`config.mk`:
```
export PLATFORM = ihp-sg13g2
export DESIGN_NAME = apb_reg_bank
export DESIGN_NICKNAME = d
export VERILOG_FILES = /design/src/rtl/apb_reg_bank.sv
export SDC_FILE = /design/constraint.sdc
export NUM_CORES = 1
export LEC_CHECK = 0
export ABC_AREA = 1
export BUFFER_PORTS_ARGS = -buffer_cell sg13g2_buf_4
export CAP_MARGIN = 20
export CORE_AREA = 24 24 278 281
export DETAILED_ROUTE_END_ITERATION = 8
export DIE_AREA = 0 0 302 305
export PLACE_DENSITY = 0.87
export SETUP_SLACK_MARGIN = 0.02
export SKIP_LAST_GASP = 1
export SYNTH_ARGS = -nofsm -noshare
export SYNTH_HDL_FRONTEND = slang
export SYNTH_SLANG_ARGS = --single-unit
```
`constraint.sdc`:
```
create_clock -name apb_clk_in -period 2.15 [get_ports apb_clk_in]
set_input_delay 0.43 -clock apb_clk_in [delete_from_list [all_inputs] [get_ports apb_clk_in]]
set_output_delay 0.43 -clock apb_clk_in [all_outputs]
set_load 0.05 [all_outputs]
```
`src/rtl/apb_reg_bank.sv`:
```
// apb_reg_bank - parametrised APB slave register bank.
//
// NUM_REGS registers of APB_DATA_WIDTH bits, register i at byte offset
// i*(APB_DATA_WIDTH/8) inside a 256-byte window at REG_BASE. Every bit is
// RW, RO or W1C, selected by RW_MASK / W1C_MASK (W1C wins over RW).
// Transfers pass IDLE -> [WAIT] -> RESP. PREADY, PRDATA and PSLVERR are
// registered. Writes commit on the edge that ends RESP.
//
// Optional build macro: APB_WSTRB_EN adds apb_strb_in (byte-lane write
// strobes, latched with the setup data).
//
// Ports:
//   apb_clk_in, apb_rst_in        clock, synchronous active-high reset
//   apb_addr_in .. apb_wdata_in   APB request (PADDR/PSEL/PENABLE/PWRITE/PWDATA)
//   apb_strb_in                   byte strobes (APB_WSTRB_EN only)
//   apb_rdata_out/ready/slverr    APB response, registered
//   reg_q_out                     stored RW/W1C bits, RO positions read 0
//   ro_data_in                    live values for RO bits
//   w1c_set_in                    hardware set for W1C bits
//   wr_pulse_out / rd_pulse_out   one-cycle pulses per register after access
module apb_reg_bank #(
    parameter int APB_DATA_WIDTH = 32,
    parameter int APB_ADDR_WIDTH = 32,
    parameter logic [APB_ADDR_WIDTH-1:0] REG_BASE = 32'ha0300000,
    parameter int NUM_REGS = 8,
    parameter logic [NUM_REGS*APB_DATA_WIDTH-1:0] RW_MASK   = '1,
    parameter logic [NUM_REGS*APB_DATA_WIDTH-1:0] W1C_MASK  = '0,
    parameter logic [NUM_REGS*APB_DATA_WIDTH-1:0] RESET_VAL = '0,
    parameter int WAIT_STATES = 0
) (
    input  logic                               apb_clk_in,
    input  logic                               apb_rst_in,
    input  logic [APB_ADDR_WIDTH-1:0]          apb_addr_in,
    input  logic                               apb_psel_in,
    input  logic                               apb_penable_in,
    input  logic                               apb_write_in,
    input  logic [APB_DATA_WIDTH-1:0]          apb_wdata_in,
`ifdef APB_WSTRB_EN
    input  logic [APB_DATA_WIDTH/8-1:0]        apb_strb_in,
`endif
    output logic [APB_DATA_WIDTH-1:0]          apb_rdata_out,
    output logic                               apb_ready_out,
    output logic                               apb_slverr_out,
    output logic [NUM_REGS*APB_DATA_WIDTH-1:0] reg_q_out,
    input  logic [NUM_REGS*APB_DATA_WIDTH-1:0] ro_data_in,
    input  logic [NUM_REGS*APB_DATA_WIDTH-1:0] w1c_set_in,
    output logic [NUM_REGS-1:0]                wr_pulse_out,
    output logic [NUM_REGS-1:0]                rd_pulse_out
);
    localparam int DW      = APB_DATA_WIDTH;
    localparam int BYTES   = DW / 8;
    localparam int ALIGN_W = $clog2(BYTES);
    localparam int IDX_W   = (NUM_REGS > 1) ? $clog2(NUM_REGS) : 1;
    localparam int FLAT_W  = NUM_REGS * DW;
    localparam logic [FLAT_W-1:0] RW_EFF  = RW_MASK & ~W1C_MASK;
    localparam logic [FLAT_W-1:0] SW_MASK = RW_MASK | W1C_MASK;   // bits with storage
    localparam logic [8:0] WIN_BYTES  = 9'(NUM_REGS * BYTES);
    localparam logic [7:0] ALIGN_MASK = 8'(BYTES - 1);
    localparam logic [3:0] WAIT_LOAD  = 4'((WAIT_STATES > 0) ? WAIT_STATES - 1 : 0);

    typedef enum logic [1:0] {S_IDLE, S_WAIT, S_RESP} state_t;

    state_t              r_state_reg, w_state_next;
    logic [3:0]          r_cnt_reg, w_cnt_next;
    logic [IDX_W-1:0]    r_idx_reg;
    logic                r_write_reg, r_err_reg;
    logic [DW-1:0]       r_wdata_reg;
    logic [DW-1:0]       r_rdata_reg, w_rdata_next;
    logic                r_ready_reg, w_ready_next;
    logic                r_slverr_reg, w_slverr_next;
    logic [NUM_REGS-1:0] r_wr_pulse_reg, w_wr_pulse_next;
    logic [NUM_REGS-1:0] r_rd_pulse_reg, w_rd_pulse_next;
    logic [FLAT_W-1:0]   r_store_reg, w_store_next;

    logic [7:0]          w_off;
    logic                w_base_ok, w_range_ok, w_align_ok, w_dec_err;
    logic [IDX_W-1:0]    w_idx, w_cur_idx;
    logic                w_in_idle, w_cur_write, w_cur_err;
    logic [NUM_REGS-1:0] w_writable;
    logic                w_sel_writable;
    logic [DW-1:0]       w_sel_rdata;
    logic [FLAT_W-1:0]   w_read_all;
    logic                w_commit_ok, w_store_commit;
    logic [DW-1:0]       w_lane_mask;
    logic                w_strb_any;

    // ---------------- address decode of the live request ----------------
    assign w_off      = apb_addr_in[7:0];
    assign w_base_ok  = (apb_addr_in[APB_ADDR_WIDTH-1:8] == REG_BASE[APB_ADDR_WIDTH-1:8]);
    assign w_range_ok = ({1'b0, w_off} < WIN_BYTES);
    assign w_align_ok = ((w_off & ALIGN_MASK) == 8'd0);
    assign w_idx      = IDX_W'(w_off >> ALIGN_W);
    assign w_dec_err  = !w_base_ok || !w_range_ok || !w_align_ok
                     || (apb_write_in && !w_sel_writable);

    // In IDLE the request is still on the bus; later it comes from the latches.
    // This lets a zero-wait transfer load its response on the setup edge.
    assign w_in_idle   = (r_state_reg == S_IDLE);
    assign w_cur_idx   = w_in_idle ? w_idx : r_idx_reg;
    assign w_cur_write = w_in_idle ? apb_write_in : r_write_reg;
    assign w_cur_err   = w_in_idle ? (apb_penable_in || w_dec_err) : r_err_reg;

    assign w_read_all = r_store_reg | (ro_data_in & ~SW_MASK);

    always_comb begin
        w_sel_writable = 1'b0;
        w_sel_rdata    = '0;
        for (int i = 0; i < NUM_REGS; i++) begin
            if (w_idx == IDX_W'(i))
                w_sel_writable = w_writable[i];
            if (w_cur_idx == IDX_W'(i))
                w_sel_rdata = w_read_all[i*DW +: DW];
        end
    end

`ifdef APB_WSTRB_EN
    logic [BYTES-1:0] r_strb_reg;
    genvar gl;
    for (gl = 0; gl < BYTES; gl++) begin : g_lane
        assign w_lane_mask[gl*8 +: 8] = {8{r_strb_reg[gl]}};
    end
    assign w_strb_any = |r_strb_reg;
`else
    assign w_lane_mask = '1;
    assign w_strb_any  = 1'b1;
`endif

    // ---------------- FSM: next state ----------------
    always_comb begin
        w_state_next = r_state_reg;
        w_cnt_next   = r_cnt_reg;
        case (r_state_reg)
            S_IDLE: begin
                if (apb_psel_in) begin
                    if (apb_penable_in || WAIT_STATES == 0) begin
                        w_state_next = S_RESP;
                    end else begin
                        w_state_next = S_WAIT;
                        w_cnt_next   = WAIT_LOAD;
                    end
                end
            end
            S_WAIT: begin
                if (!apb_psel_in)
                    w_state_next = S_IDLE;     // master abandoned the transfer
                else if (r_cnt_reg == 4'd0)
                    w_state_next = S_RESP;
                else
                    w_cnt_next = r_cnt_reg - 4'd1;
            end
            S_RESP:  w_state_next = S_IDLE;
            default: w_state_next = S_IDLE;
        endcase
    end

    // ---------------- FSM: outputs (registered on the next edge) ----------------
    assign w_commit_ok    = (r_state_reg == S_RESP) && apb_psel_in && apb_penable_in && !r_err_reg;
    assign w_store_commit = w_commit_ok && r_write_reg;

    always_comb begin
        w_ready_next    = (w_state_next == S_RESP);
        w_slverr_next   = w_ready_next && w_cur_err;
        w_rdata_next    = (w_ready_next && !w_cur_write && !w_cur_err) ? w_sel_rdata : '0;
        w_wr_pulse_next = '0;
        w_rd_pulse_next = '0;
        for (int i = 0; i < NUM_REGS; i++) begin
            if (r_idx_reg == IDX_W'(i)) begin
                w_wr_pulse_next[i] = w_store_commit && w_strb_any;
                w_rd_pulse_next[i] = w_commit_ok && !r_write_reg;
            end
        end
    end

    // ---------------- storage next value, per register ----------------
    genvar gi;
    for (gi = 0; gi < NUM_REGS; gi++) begin : g_reg
        localparam logic [DW-1:0] RW_M  = RW_EFF[gi*DW +: DW];
        localparam logic [DW-1:0] W1C_M = W1C_MASK[gi*DW +: DW];
        logic [DW-1:0] w_cur, w_we, w_clr;
        assign w_cur = r_store_reg[gi*DW +: DW];
        assign w_we  = (w_store_commit && (r_idx_reg == IDX_W'(gi))) ? w_lane_mask : '0;
        assign w_clr = r_wdata_reg & w_we;
        // W1C: clear first, then OR in the hardware set so a set wins.
        assign w_store_next[gi*DW +: DW] =
              (RW_M  & ((w_cur & ~w_we) | w_clr))
            | (W1C_M & ((w_cur & ~w_clr) | w1c_set_in[gi*DW +: DW]));
        assign w_writable[gi] = |(RW_M | W1C_M);
    end

    // ---------------- FSM: state and data registers ----------------
    always_ff @(posedge apb_clk_in) begin
        if (apb_rst_in) begin
            r_state_reg    <= S_IDLE;
            r_cnt_reg      <= '0;
            r_idx_reg      <= '0;
            r_write_reg    <= 1'b0;
            r_err_reg      <= 1'b0;
            r_wdata_reg    <= '0;
            r_rdata_reg    <= '0;
            r_ready_reg    <= 1'b0;
            r_slverr_reg   <= 1'b0;
            r_wr_pulse_reg <= '0;
            r_rd_pulse_reg <= '0;
            r_store_reg    <= RESET_VAL & SW_MASK;
`ifdef APB_WSTRB_EN
            r_strb_reg     <= '0;
`endif
        end else begin
            r_state_reg <= w_state_next;
            r_cnt_reg   <= w_cnt_next;
            if (w_in_idle && apb_psel_in) begin
                r_idx_reg   <= w_idx;
                r_write_reg <= apb_write_in;
                r_err_reg   <= w_cur_err;
                r_wdata_reg <= apb_wdata_in;
`ifdef APB_WSTRB_EN
                r_strb_reg  <= apb_strb_in;
`endif
            end
            r_rdata_reg    <= w_rdata_next;
            r_ready_reg    <= w_ready_next;
            r_slverr_reg   <= w_slverr_next;
            r_wr_pulse_reg <= w_wr_pulse_next;
            r_rd_pulse_reg <= w_rd_pulse_next;
            r_store_reg    <= w_store_next;
        end
    end

    assign apb_rdata_out  = r_rdata_reg;
    assign apb_ready_out  = r_ready_reg;
    assign apb_slverr_out = r_slverr_reg;
    assign reg_q_out      = r_store_reg;
    assign wr_pulse_out   = r_wr_pulse_reg;
    assign rd_pulse_out   = r_rd_pulse_reg;

endmodule
```
==> results of run 1 <==
cell usage after synthesis (all sizes together):
cell type  number
nor2b           3
and2            3
or2             2
a21oi         329
o21ai         296
nor3           15
tiehi           1
nand2b          3
nand3         260
nand4           1
buf           197
nand2         161
inv           308
nor2          102
dfrbpq        348
nor4            2
layout make-up:
type	count	area, um2
flip-flops and latches	348	17000
fillers	2972	22100
multi-input cells	1177	10400
clock inverters	1	10.9
inverters	308	1700
repair buffers	702	8040
tie cells	348	2530
clock buffers	57	2390
through the flow:
stage	area (um2)	std cells	setup WS [ns]	util
final	42200	2941	0.306	0.656
after detailed placement	39800	2883	0.306	0.618
after CTS	42200	2941	0.305	0.656
after global placement	39800	2883	0.371	0.618
after floorplan	34400	2378	0.868	-
after global routing	42200	2941	0.140	0.656
critical path: stages, from the launching register on:
cell and delay, ns:
dfrbpq_1 0.23, nor2_2 0.17, buf_1 0.19, inv_4 0.05
nand2_1 0.04, nand2_2 0.06, nor2_1 0.14, buf_1 0.30
buf_1 0.22, nand3_1 0.12, nand2_1 0.06, nor2_1 0.04
a21oi_1 0.09
layer usage:
metal   share of wire  vias up  GRT usage  wire length (um)
Metal4          0.059        5    0.00543              5100
Metal1              -     8376          -                 -
Metal5        0.00028        -          0                24
Metal3           0.46      755      0.193             39300
Metal2           0.48     7807      0.291             41800
power by group through the flow:
stage | Sequential (mW) | Clock (mW) | Combinational, mW
after floorplan | 8.94 | 0 | 0.564
after global placement | 8.95 | 0 | 0.704
after detailed placement | 8.95 | 0 | 0.734
after CTS | 8.88 | 5.47 | 0.741
after global routing | 8.88 | 5.72 | 0.844
final | 8.88 | 5.48 | 0.766
cells by family after synthesis:
group / count (synthesis)
AO/OA/AOI/OAI: 625
AND/OR/NAND/NOR: 552
buffers and inverters: 505
flip-flops: 348
other: 1
worst paths after layout:
kind	slack (ns)	to	start
min reg2reg	0.30	reg_q_out[78]$_SDFF_PP0_	reg_q_out[78]$_SDFF_PP0_
min	0.26	r_state_reg[1]$_SDFF_PP0_	apb_rst_in
max reg2reg	0.31	apb_rdata_out[0]$_SDFF_PP0_	r_state_reg[1]$_SDFF_PP0_
max	0.31	apb_rdata_out[0]$_SDFF_PP0_	r_state_reg[1]$_SDFF_PP0_
==> impl_metrics.json, run 1 <==
{
  "dieWidth_um": 302,
  "io_buffer_count": 374,
  "place_congestion": 0.593,
  "synth_area_um2": 31900,
  "n_antenna_cell": 0,
  "finalMaxSlewViolations": 0,
  "power_frac_clock": 0.362,
  "grt_max_degree": 9,
  "drcViolationCount": 0,
  "avgRoutedWirePerCell_um": 29.3,
  "synth_top_area_cell": "dfrbpq_1",
  "drt_iter0_drc": 1227,
  "period_needed_ns": 1.84,
  "yosysSeqAreaShare": 0.535,
  "internal_power_mw": 12.6,
  "h-tree-depth": 3,
  "syn_inst": 2031,
  "num_rows": 67,
  "final_cell_mix": "buf_4, dfrbpq_1, tiehi, inv_1, a21oi_1",
  "max_freq_mhz": 542,
  "cp.required_ns": 2.34,
  "power_frac_seq": 0.587,
  "start_kind": "register",
  "hpwl_mm": 69.3,
  "synth_comb_area_leader": "compound AO/OA/AOI/OAI gates",
  "ios": 887,
  "core_area_um2": 64300,
  "setup_tns_ns": 0,
  "grt_remaining_overflow": 0,
  "cp_max_fo": 8,
  "syn_to_final_growth_pct": 32.3,
  "dieArea_um2": 92100,
  "swShare": 0.166,
  "setup.worst_path.class": "reg2reg",
  "worstSetupEndpointType": "register",
  "hold_path_depth": 2,
  "rsz0062_at_grt": "no",
  "whs_ns": 0.261,
  "yosys-top-cells-area": "dfrbpq_1, a21oi_1, o21ai_1",
  "largest_reg_flops": 256,
  "routed_wl_mm": 86.2,
  "antenna_found_initial": 0,
  "die_h_um": 305,
  "hold_buffers": 0,
  "synth_xor_area_frac": 0,
  "cts_buffers": 53,
  "grt_use_total": 0.120,
  "firstDrtPassIters": 5,
  "synth-seq-cells": 348,
  "vias": 16900,
  "ctsResizeCount": 0,
  "cts_tree": "built",
  "arrival_ns": 2.03,
  "layout_commonest_cell": "buf_4",
  "r2r_cells": 12,
  "synthMuxAreaShare": 0,
  "yosysWarnings": 1,
  "drive_above_1_share": 0.180,
  "hp-class": "in2reg",
  "pwr-share-comb": 0.051,
  "cts_buffer_depth": 3,
  "clock_sinks": 348,
  "run_status": "finished clean",
  "synth_top_area_share": 0.535,
  "cts-root-buf": "buf_8",
  "slew_headroom": 0.856,
  "fin_skew_ns": 0.0120,
  "finalHoldViolations": 0,
  "leakagePower_nw": 1730,
  "total_power_mw": 15.1,
  "p_per_area_nw_per_um2": 359,
  "p_sw_mw": 2.51,
  "ant_nets": 0,
  "initial_utilization": 0.496,
  "grt_pass1_wl_mm": 127,
  "tap_cells": 0,
  "synth-simple-area-share": 0.144,
  "cts_setup_buffers": 0,
  "synth_compound_area_frac": 0.183,
  "max-cap-violations": 0,
  "drv_fanout": 0,
  "vdd_ir_drop_max_mv": 8.02,
  "setup-violations-final": 0,
  "period_share": 0.858,
  "clock_latency_ns": 0.33,
  "tightest_slew_ns": 0.362,
  "grt_pass1_vias": 16400,
  "clkTransAtPathRegs_ns": 0.03,
  "via_per_inst": 5.76,
  "ys_types": 26,
  "num-nets-final": 3519,
  "avgSynthCellArea_um2": 15.7
}
(Power assumes the default switching activity.)
==> run 2: changes to the inputs <==
--- a/config.mk
+++ b/config.mk
@@ -12,6 +12,7 @@
 export DETAILED_ROUTE_END_ITERATION = 8
 export DIE_AREA = 0 0 302 305
 export PLACE_DENSITY = 0.87
+export RECOVER_POWER = 25
 export SETUP_SLACK_MARGIN = 0.02
 export SKIP_LAST_GASP = 1
 export SYNTH_ARGS = -nofsm -noshare
==> run 2 against run 1 <==
Hold slack improved by 0.0074 ns. Wire length about the same. Total power about the same.
==> impl_metrics.json, run 2 (synthesis results as in run 1) <==
{
  "h-tree-depth": 3,
  "tap_cells": 0,
  "cts_tree": "built",
  "run_status": "finished clean",
  "drt_iter0_drc": 1151,
  "setup-violations-final": 0,
  "fin_cells": 2941,
  "drive_above_1_share": 0.126,
  "ant_nets": 0,
  "cts_setup_buffers": 0,
  "grt_max_degree": 9,
  "grt_pass1_wl_mm": 127,
  "swShare": 0.166,
  "period_needed_ns": 1.83,
  "dieWidth_um": 302,
  "hold_buffers": 0,
  "fin_skew_ns": 0.0110,
  "finalMaxSlewViolations": 0,
  "place_congestion": 0.593,
  "cts-root-buf": "buf_8",
  "multiInputGateArea_um2": 10400,
  "largest_reg_flops": 256,
  "slew_headroom": 0.861,
  "cp_max_fo": 8,
  "fillCellCount": 3096,
  "grt_pass1_vias": 16400,
  "via_per_inst": 5.79,
  "ctsResizeCount": 0,
  "tightest_slew_ns": 0.348,
  "num-nets-final": 3519,
  "grt_use_total": 0.120,
  "cts_buffers": 53,
  "clkTransAtPathRegs_ns": 0.03,
  "whs_ns": 0.268,
  "max_freq_mhz": 546,
  "setup.worst_path.class": "reg2reg",
  "initial_utilization": 0.496,
  "syn_to_final_growth_pct": 28.6,
  "power_frac_seq": 0.587,
  "vdd_ir_drop_max_mv": 8.04,
  "drv_fanout": 0,
  "cp.required_ns": 2.34,
  "ios": 887,
  "avgRoutedWirePerCell_um": 29.3,
  "cts_buffer_depth": 3,
  "num_rows": 67,
  "grt_remaining_overflow": 0,
  "routed_wl_mm": 86.3,
  "antenna_found_initial": 0,
  "p_per_area_nw_per_um2": 369,
  "finalHoldViolations": 0,
  "worstSetupEndpointType": "register",
  "p_sw_mw": 2.51,
  "io_buffer_count": 374,
  "placed_cell_area_um2": 39800,
  "pwr-share-comb": 0.050,
  "dp_cells": 2883,
  "start_kind": "register",
  "setup_tns_ns": 0,
  "arrival_ns": 2.03,
  "power_frac_clock": 0.362,
  "vias": 17000,
  "hp-class": "in2reg",
  "firstDrtPassIters": 5,
  "drcViolationCount": 0,
  "clock_sinks": 348,
  "seqCellArea_um2": 17000,
  "hpwl_mm": 69.3,
  "period_share": 0.852,
  "clock_latency_ns": 0.33,
  "max-cap-violations": 0,
  "leakagePower_nw": 1750,
  "core_area_um2": 64300,
  "die_h_um": 305,
  "dieArea_um2": 92100,
  "layout_commonest_cell": "buf_1",
  "rsz0062_at_grt": "no",
  "n_antenna_cell": 0,
  "final_cell_mix": "buf_1, dfrbpq_1, tiehi, inv_1, a21oi_1",
  "stdcell_area_um2": 41000,
  "internal_power_mw": 12.6
}
[run 2: changes by cell type in the layout (fill, tap and decap cells not counted)]
cell    previous run  this run
buf_4            385       230
buf_1            286       442
buf_16            49        48
nor3_2             2         0
nor3_1            13        15
[run 2: metrics by stage]
stage	utilization	setup WS (ns)	power, mW
3_3_place_gp	0.618	0.371	9.65
4_1_cts	0.656	0.305	15.1
5_1_grt	0.637	0.150	15.4
2_1_floorplan	-	0.868	9.50
6_report	0.637	0.319	15.1
3_5_place_dp	0.618	0.306	9.69
[run 2: worst max-delay path: stages, from the launching register on]
cell and delay, ns:
dfrbpq_1 0.23, nor2_2 0.16, buf_1 0.18, inv_4 0.06
nand2_1 0.04, nand2_2 0.06, nor2_1 0.14, buf_1 0.30
buf_1 0.24, nand3_1 0.10, nand2_1 0.06, nor2_1 0.05
a21oi_2 0.07
[run 2: power groups by stage]
stage	combinational, mW	sequential [mW]	clock, mW
2_1_floorplan	0.564	8.94	0
3_3_place_gp	0.704	8.95	0
3_5_place_dp	0.734	8.95	0
4_1_cts	0.741	8.88	5.47
5_1_grt	0.836	8.88	5.72
6_report	0.759	8.88	5.48
[run 2: cell type report]
type,instances,share of cell area
timing repair buffer,702,0.168
clock inverter,1,0.000266
multi-input combinational,1177,0.255
sequential,348,0.416
tie,348,0.0616
inverter,308,0.0414
clock buffer,57,0.0583
[run 2: final timing paths]
kind              cells past startpoint                            to  slack, ns                       from
hold / removal                        3   r_wdata_reg[7]$_SDFFE_PP0P_       0.27            apb_wdata_in[7]
hold reg to reg                       2     reg_q_out[212]$_SDFF_PP0_       0.30  reg_q_out[212]$_SDFF_PP0_
setup reg to reg                     12  apb_rdata_out[25]$_SDFF_PP0_       0.32  r_state_reg[1]$_SDFF_PP0_
setup / recovery                     12  apb_rdata_out[25]$_SDFF_PP0_       0.32  r_state_reg[1]$_SDFF_PP0_
[run 2: metal layers]
metal   routed length, um  share of wire  vias to the layer above  GRT usage
Metal1                  -              -                     8381          -
Metal2              41800           0.48                     7837      0.291
Metal3              39400           0.46                      795      0.193
Metal4               5030          0.058                        8    0.00543
Metal5                 36        0.00042                        -          0
==> run 3: changes to the inputs <==
--- a/config.mk
+++ b/config.mk
@@ -13,7 +13,7 @@
 export DIE_AREA = 0 0 302 305
 export PLACE_DENSITY = 0.87
 export RECOVER_POWER = 25
-export SETUP_SLACK_MARGIN = 0.02
+export SETUP_SLACK_MARGIN = 0.5
 export SKIP_LAST_GASP = 1
 export SYNTH_ARGS = -nofsm -noshare
 export SYNTH_HDL_FRONTEND = slang
==> run 3 against run 2 <==
Via count barely moved. Non-clock buffer count rose by 2. Fmax rose by 7.0%.
==> impl_metrics.json, run 3 (synthesis results as in run 1) <==
{
  "syn_to_final_growth_pct": 28.9,
  "hold_path_depth": 3,
  "start_kind": "register",
  "clock_sinks": 348,
  "crit_path_max_incr_delay_ns": 0.26,
  "dr_wl_metal3_mm": 39.5,
  "via_per_inst": 5.79,
  "die_h_um": 305,
  "multiInputGateArea_um2": 10400,
  "largest_reg_flops": 256,
  "num-nets-final": 3521,
  "grt_pass1_wl_mm": 127,
  "drive_above_1_share": 0.134,
  "crit_family": "buffers and inverters",
  "grt_use_total": 0.120,
  "cts-root-buf": "buf_8",
  "hpwl_mm": 69.3,
  "power_frac_clock": 0.362,
  "run_status": "finished clean",
  "r2r_end": "apb_rdata_out[10]$_SDFF_PP0_",
  "final_core_util": 0.639,
  "vias": 17000,
  "fin_skew_ns": 0.0121,
  "setup-violations-final": 0,
  "cts_buffers": 53,
  "ios": 887,
  "max_freq_mhz": 584,
  "tap_cells": 0,
  "p_per_area_nw_per_um2": 368,
  "place_ws_ns": 0.306,
  "wl_metal2_mm": 41.4,
  "routed_wl_mm": 86.4,
  "dp_cells": 2883,
  "p_sw_mw": 2.51,
  "final_cell_mix": "buf_1, dfrbpq_1, tiehi, inv_1, a21oi_1",
  "clkTransAtPathRegs_ns": 0.03,
  "cts_tree": "built",
  "internal_power_mw": 12.6,
  "finalHoldViolations": 0,
  "leakagePower_nw": 1750,
  "firstDrtPassIters": 5,
  "tightest_slew_ns": 0.323,
  "rsz0062_at_grt": "yes",
  "path_buf_inv": 5,
  "setup_ws_ns": 0.439,
  "antenna_found_initial": 0,
  "worstPathCellList": "nor2_2, buf_2, inv_4, nor2_1, inv_4, a21oi_1, nand3_1, buf_4, buf_2, a21oi_2",
  "max-cap-violations": 0,
  "period_share": 0.796,
  "worstSetupEndpointType": "register",
  "grt_max_degree": 9,
  "arrival_ns": 1.90,
  "seqCellArea_um2": 17000,
  "cts_buffer_depth": 3,
  "fin_cells": 2943,
  "r2r_cells": 10,
  "h-tree-depth": 3,
  "setup_tns_ns": 0,
  "dieWidth_um": 302,
  "grt_pass1_vias": 16400,
  "worstHoldStart": "apb_wdata_in[7]",
  "drv_fanout": 0,
  "min_to": "r_wdata_reg[7]$_SDFFE_PP0P_",
  "period_needed_ns": 1.71,
  "n_antenna_cell": 0,
  "grt_remaining_overflow": 0,
  "top_layer_used": "Metal5",
  "setup.worst_path.class": "reg2reg",
  "swShare": 0.166,
  "vdd_ir_drop_max_mv": 7.93,
  "core_area_um2": 64300,
  "layout_commonest_cell": "buf_1",
  "drcViolationCount": 0,
  "drt_iter0_drc": 1138,
  "hp-class": "in2reg",
  "whs_ns": 0.269,
  "pwr-share-comb": 0.051,
  "initial_utilization": 0.496,
  "io_buffer_count": 374,
  "slew_headroom": 0.871,
  "avgRoutedWirePerCell_um": 29.4,
  "ant_nets": 0,
  "clock_latency_ns": 0.33,
  "crit_slowest_cell": "nor2_1",
  "wl_metal4_mm": 5.49,
  "finalMaxSlewViolations": 0,
  "cp_max_fo": 8,
  "dieArea_um2": 92100,
  "place_congestion": 0.593,
  "stdcell_area_um2": 41100,
  "reg2reg_from": "r_state_reg[1]$_SDFF_PP0_",
  "total_power_mw": 15.1,
  "cp.required_ns": 2.34,
  "placed_cell_area_um2": 39800,
  "num_rows": 67,
  "r2r_setup_slack_ns": 0.44,
  "fillCellCount": 3093,
  "power_frac_seq": 0.587
}
==> run 3: tightest hold or removal path: cells and delay by family <==
| kind | cells | cell delay (ns) |
|---|---|---|
| AO/OA/AOI/OAI | 1 | 0.05 |
| buffers and inverters | 2 | 0.09 |
==> run 3: cell type report <==
type	count	area share
clock buffer	57	0.0582
clock inverter	1	0.000265
inverter	308	0.0413
multi-input combinational	1177	0.254
sequential	348	0.415
tie	348	0.0615
timing repair buffer	704	0.170
==> run 3: what timing repair did <==
action                     4_1_cts  5_1_grt
hold buffers                     0        0
setup endpoints to repair       37      114
pin swaps                        1        0
resized for setup                6       17
setup buffers                    2        0
==> run 3: power by group through the flow <==
stage	clock network [mW]	logic (mW)	registers (mW)
floorplan	0	0.564	8.94
global route	5.72	0.848	8.88
finish	5.47	0.771	8.88
detailed placement	0	0.734	8.95
CTS	5.47	0.747	8.88
global placement	0	0.704	8.95
==> run 3: worst max path at each step <==
stage | endpoint | slack (ns) | depth (start not counted) | startpoint
2_1_floorplan | reg_q_out[143]$_SDFF_PP0_ | 0.87 | 9 | apb_penable_in
3_3_place_gp | apb_rdata_out[23]$_SDFF_PP0_ | 0.37 | 10 | apb_addr_in[3]
3_5_place_dp | reg_q_out[80]$_SDFF_PP0_ | 0.31 | 9 | apb_penable_in
4_1_cts | reg_q_out[80]$_SDFF_PP0_ | 0.52 | 8 | r_state_reg[1]$_SDFF_PP0_
5_1_grt | apb_rdata_out[10]$_SDFF_PP0_ | 0.29 | 10 | r_state_reg[1]$_SDFF_PP0_
6_report | apb_rdata_out[10]$_SDFF_PP0_ | 0.44 | 10 | r_state_reg[1]$_SDFF_PP0_
==> run 3: routing by layer <==
layer	GRT usage	vias to the layer above
Metal3	0.193	767
Metal2	0.291	7867
Metal1	-	8388
Metal5	0	-
Metal4	0.00539	11
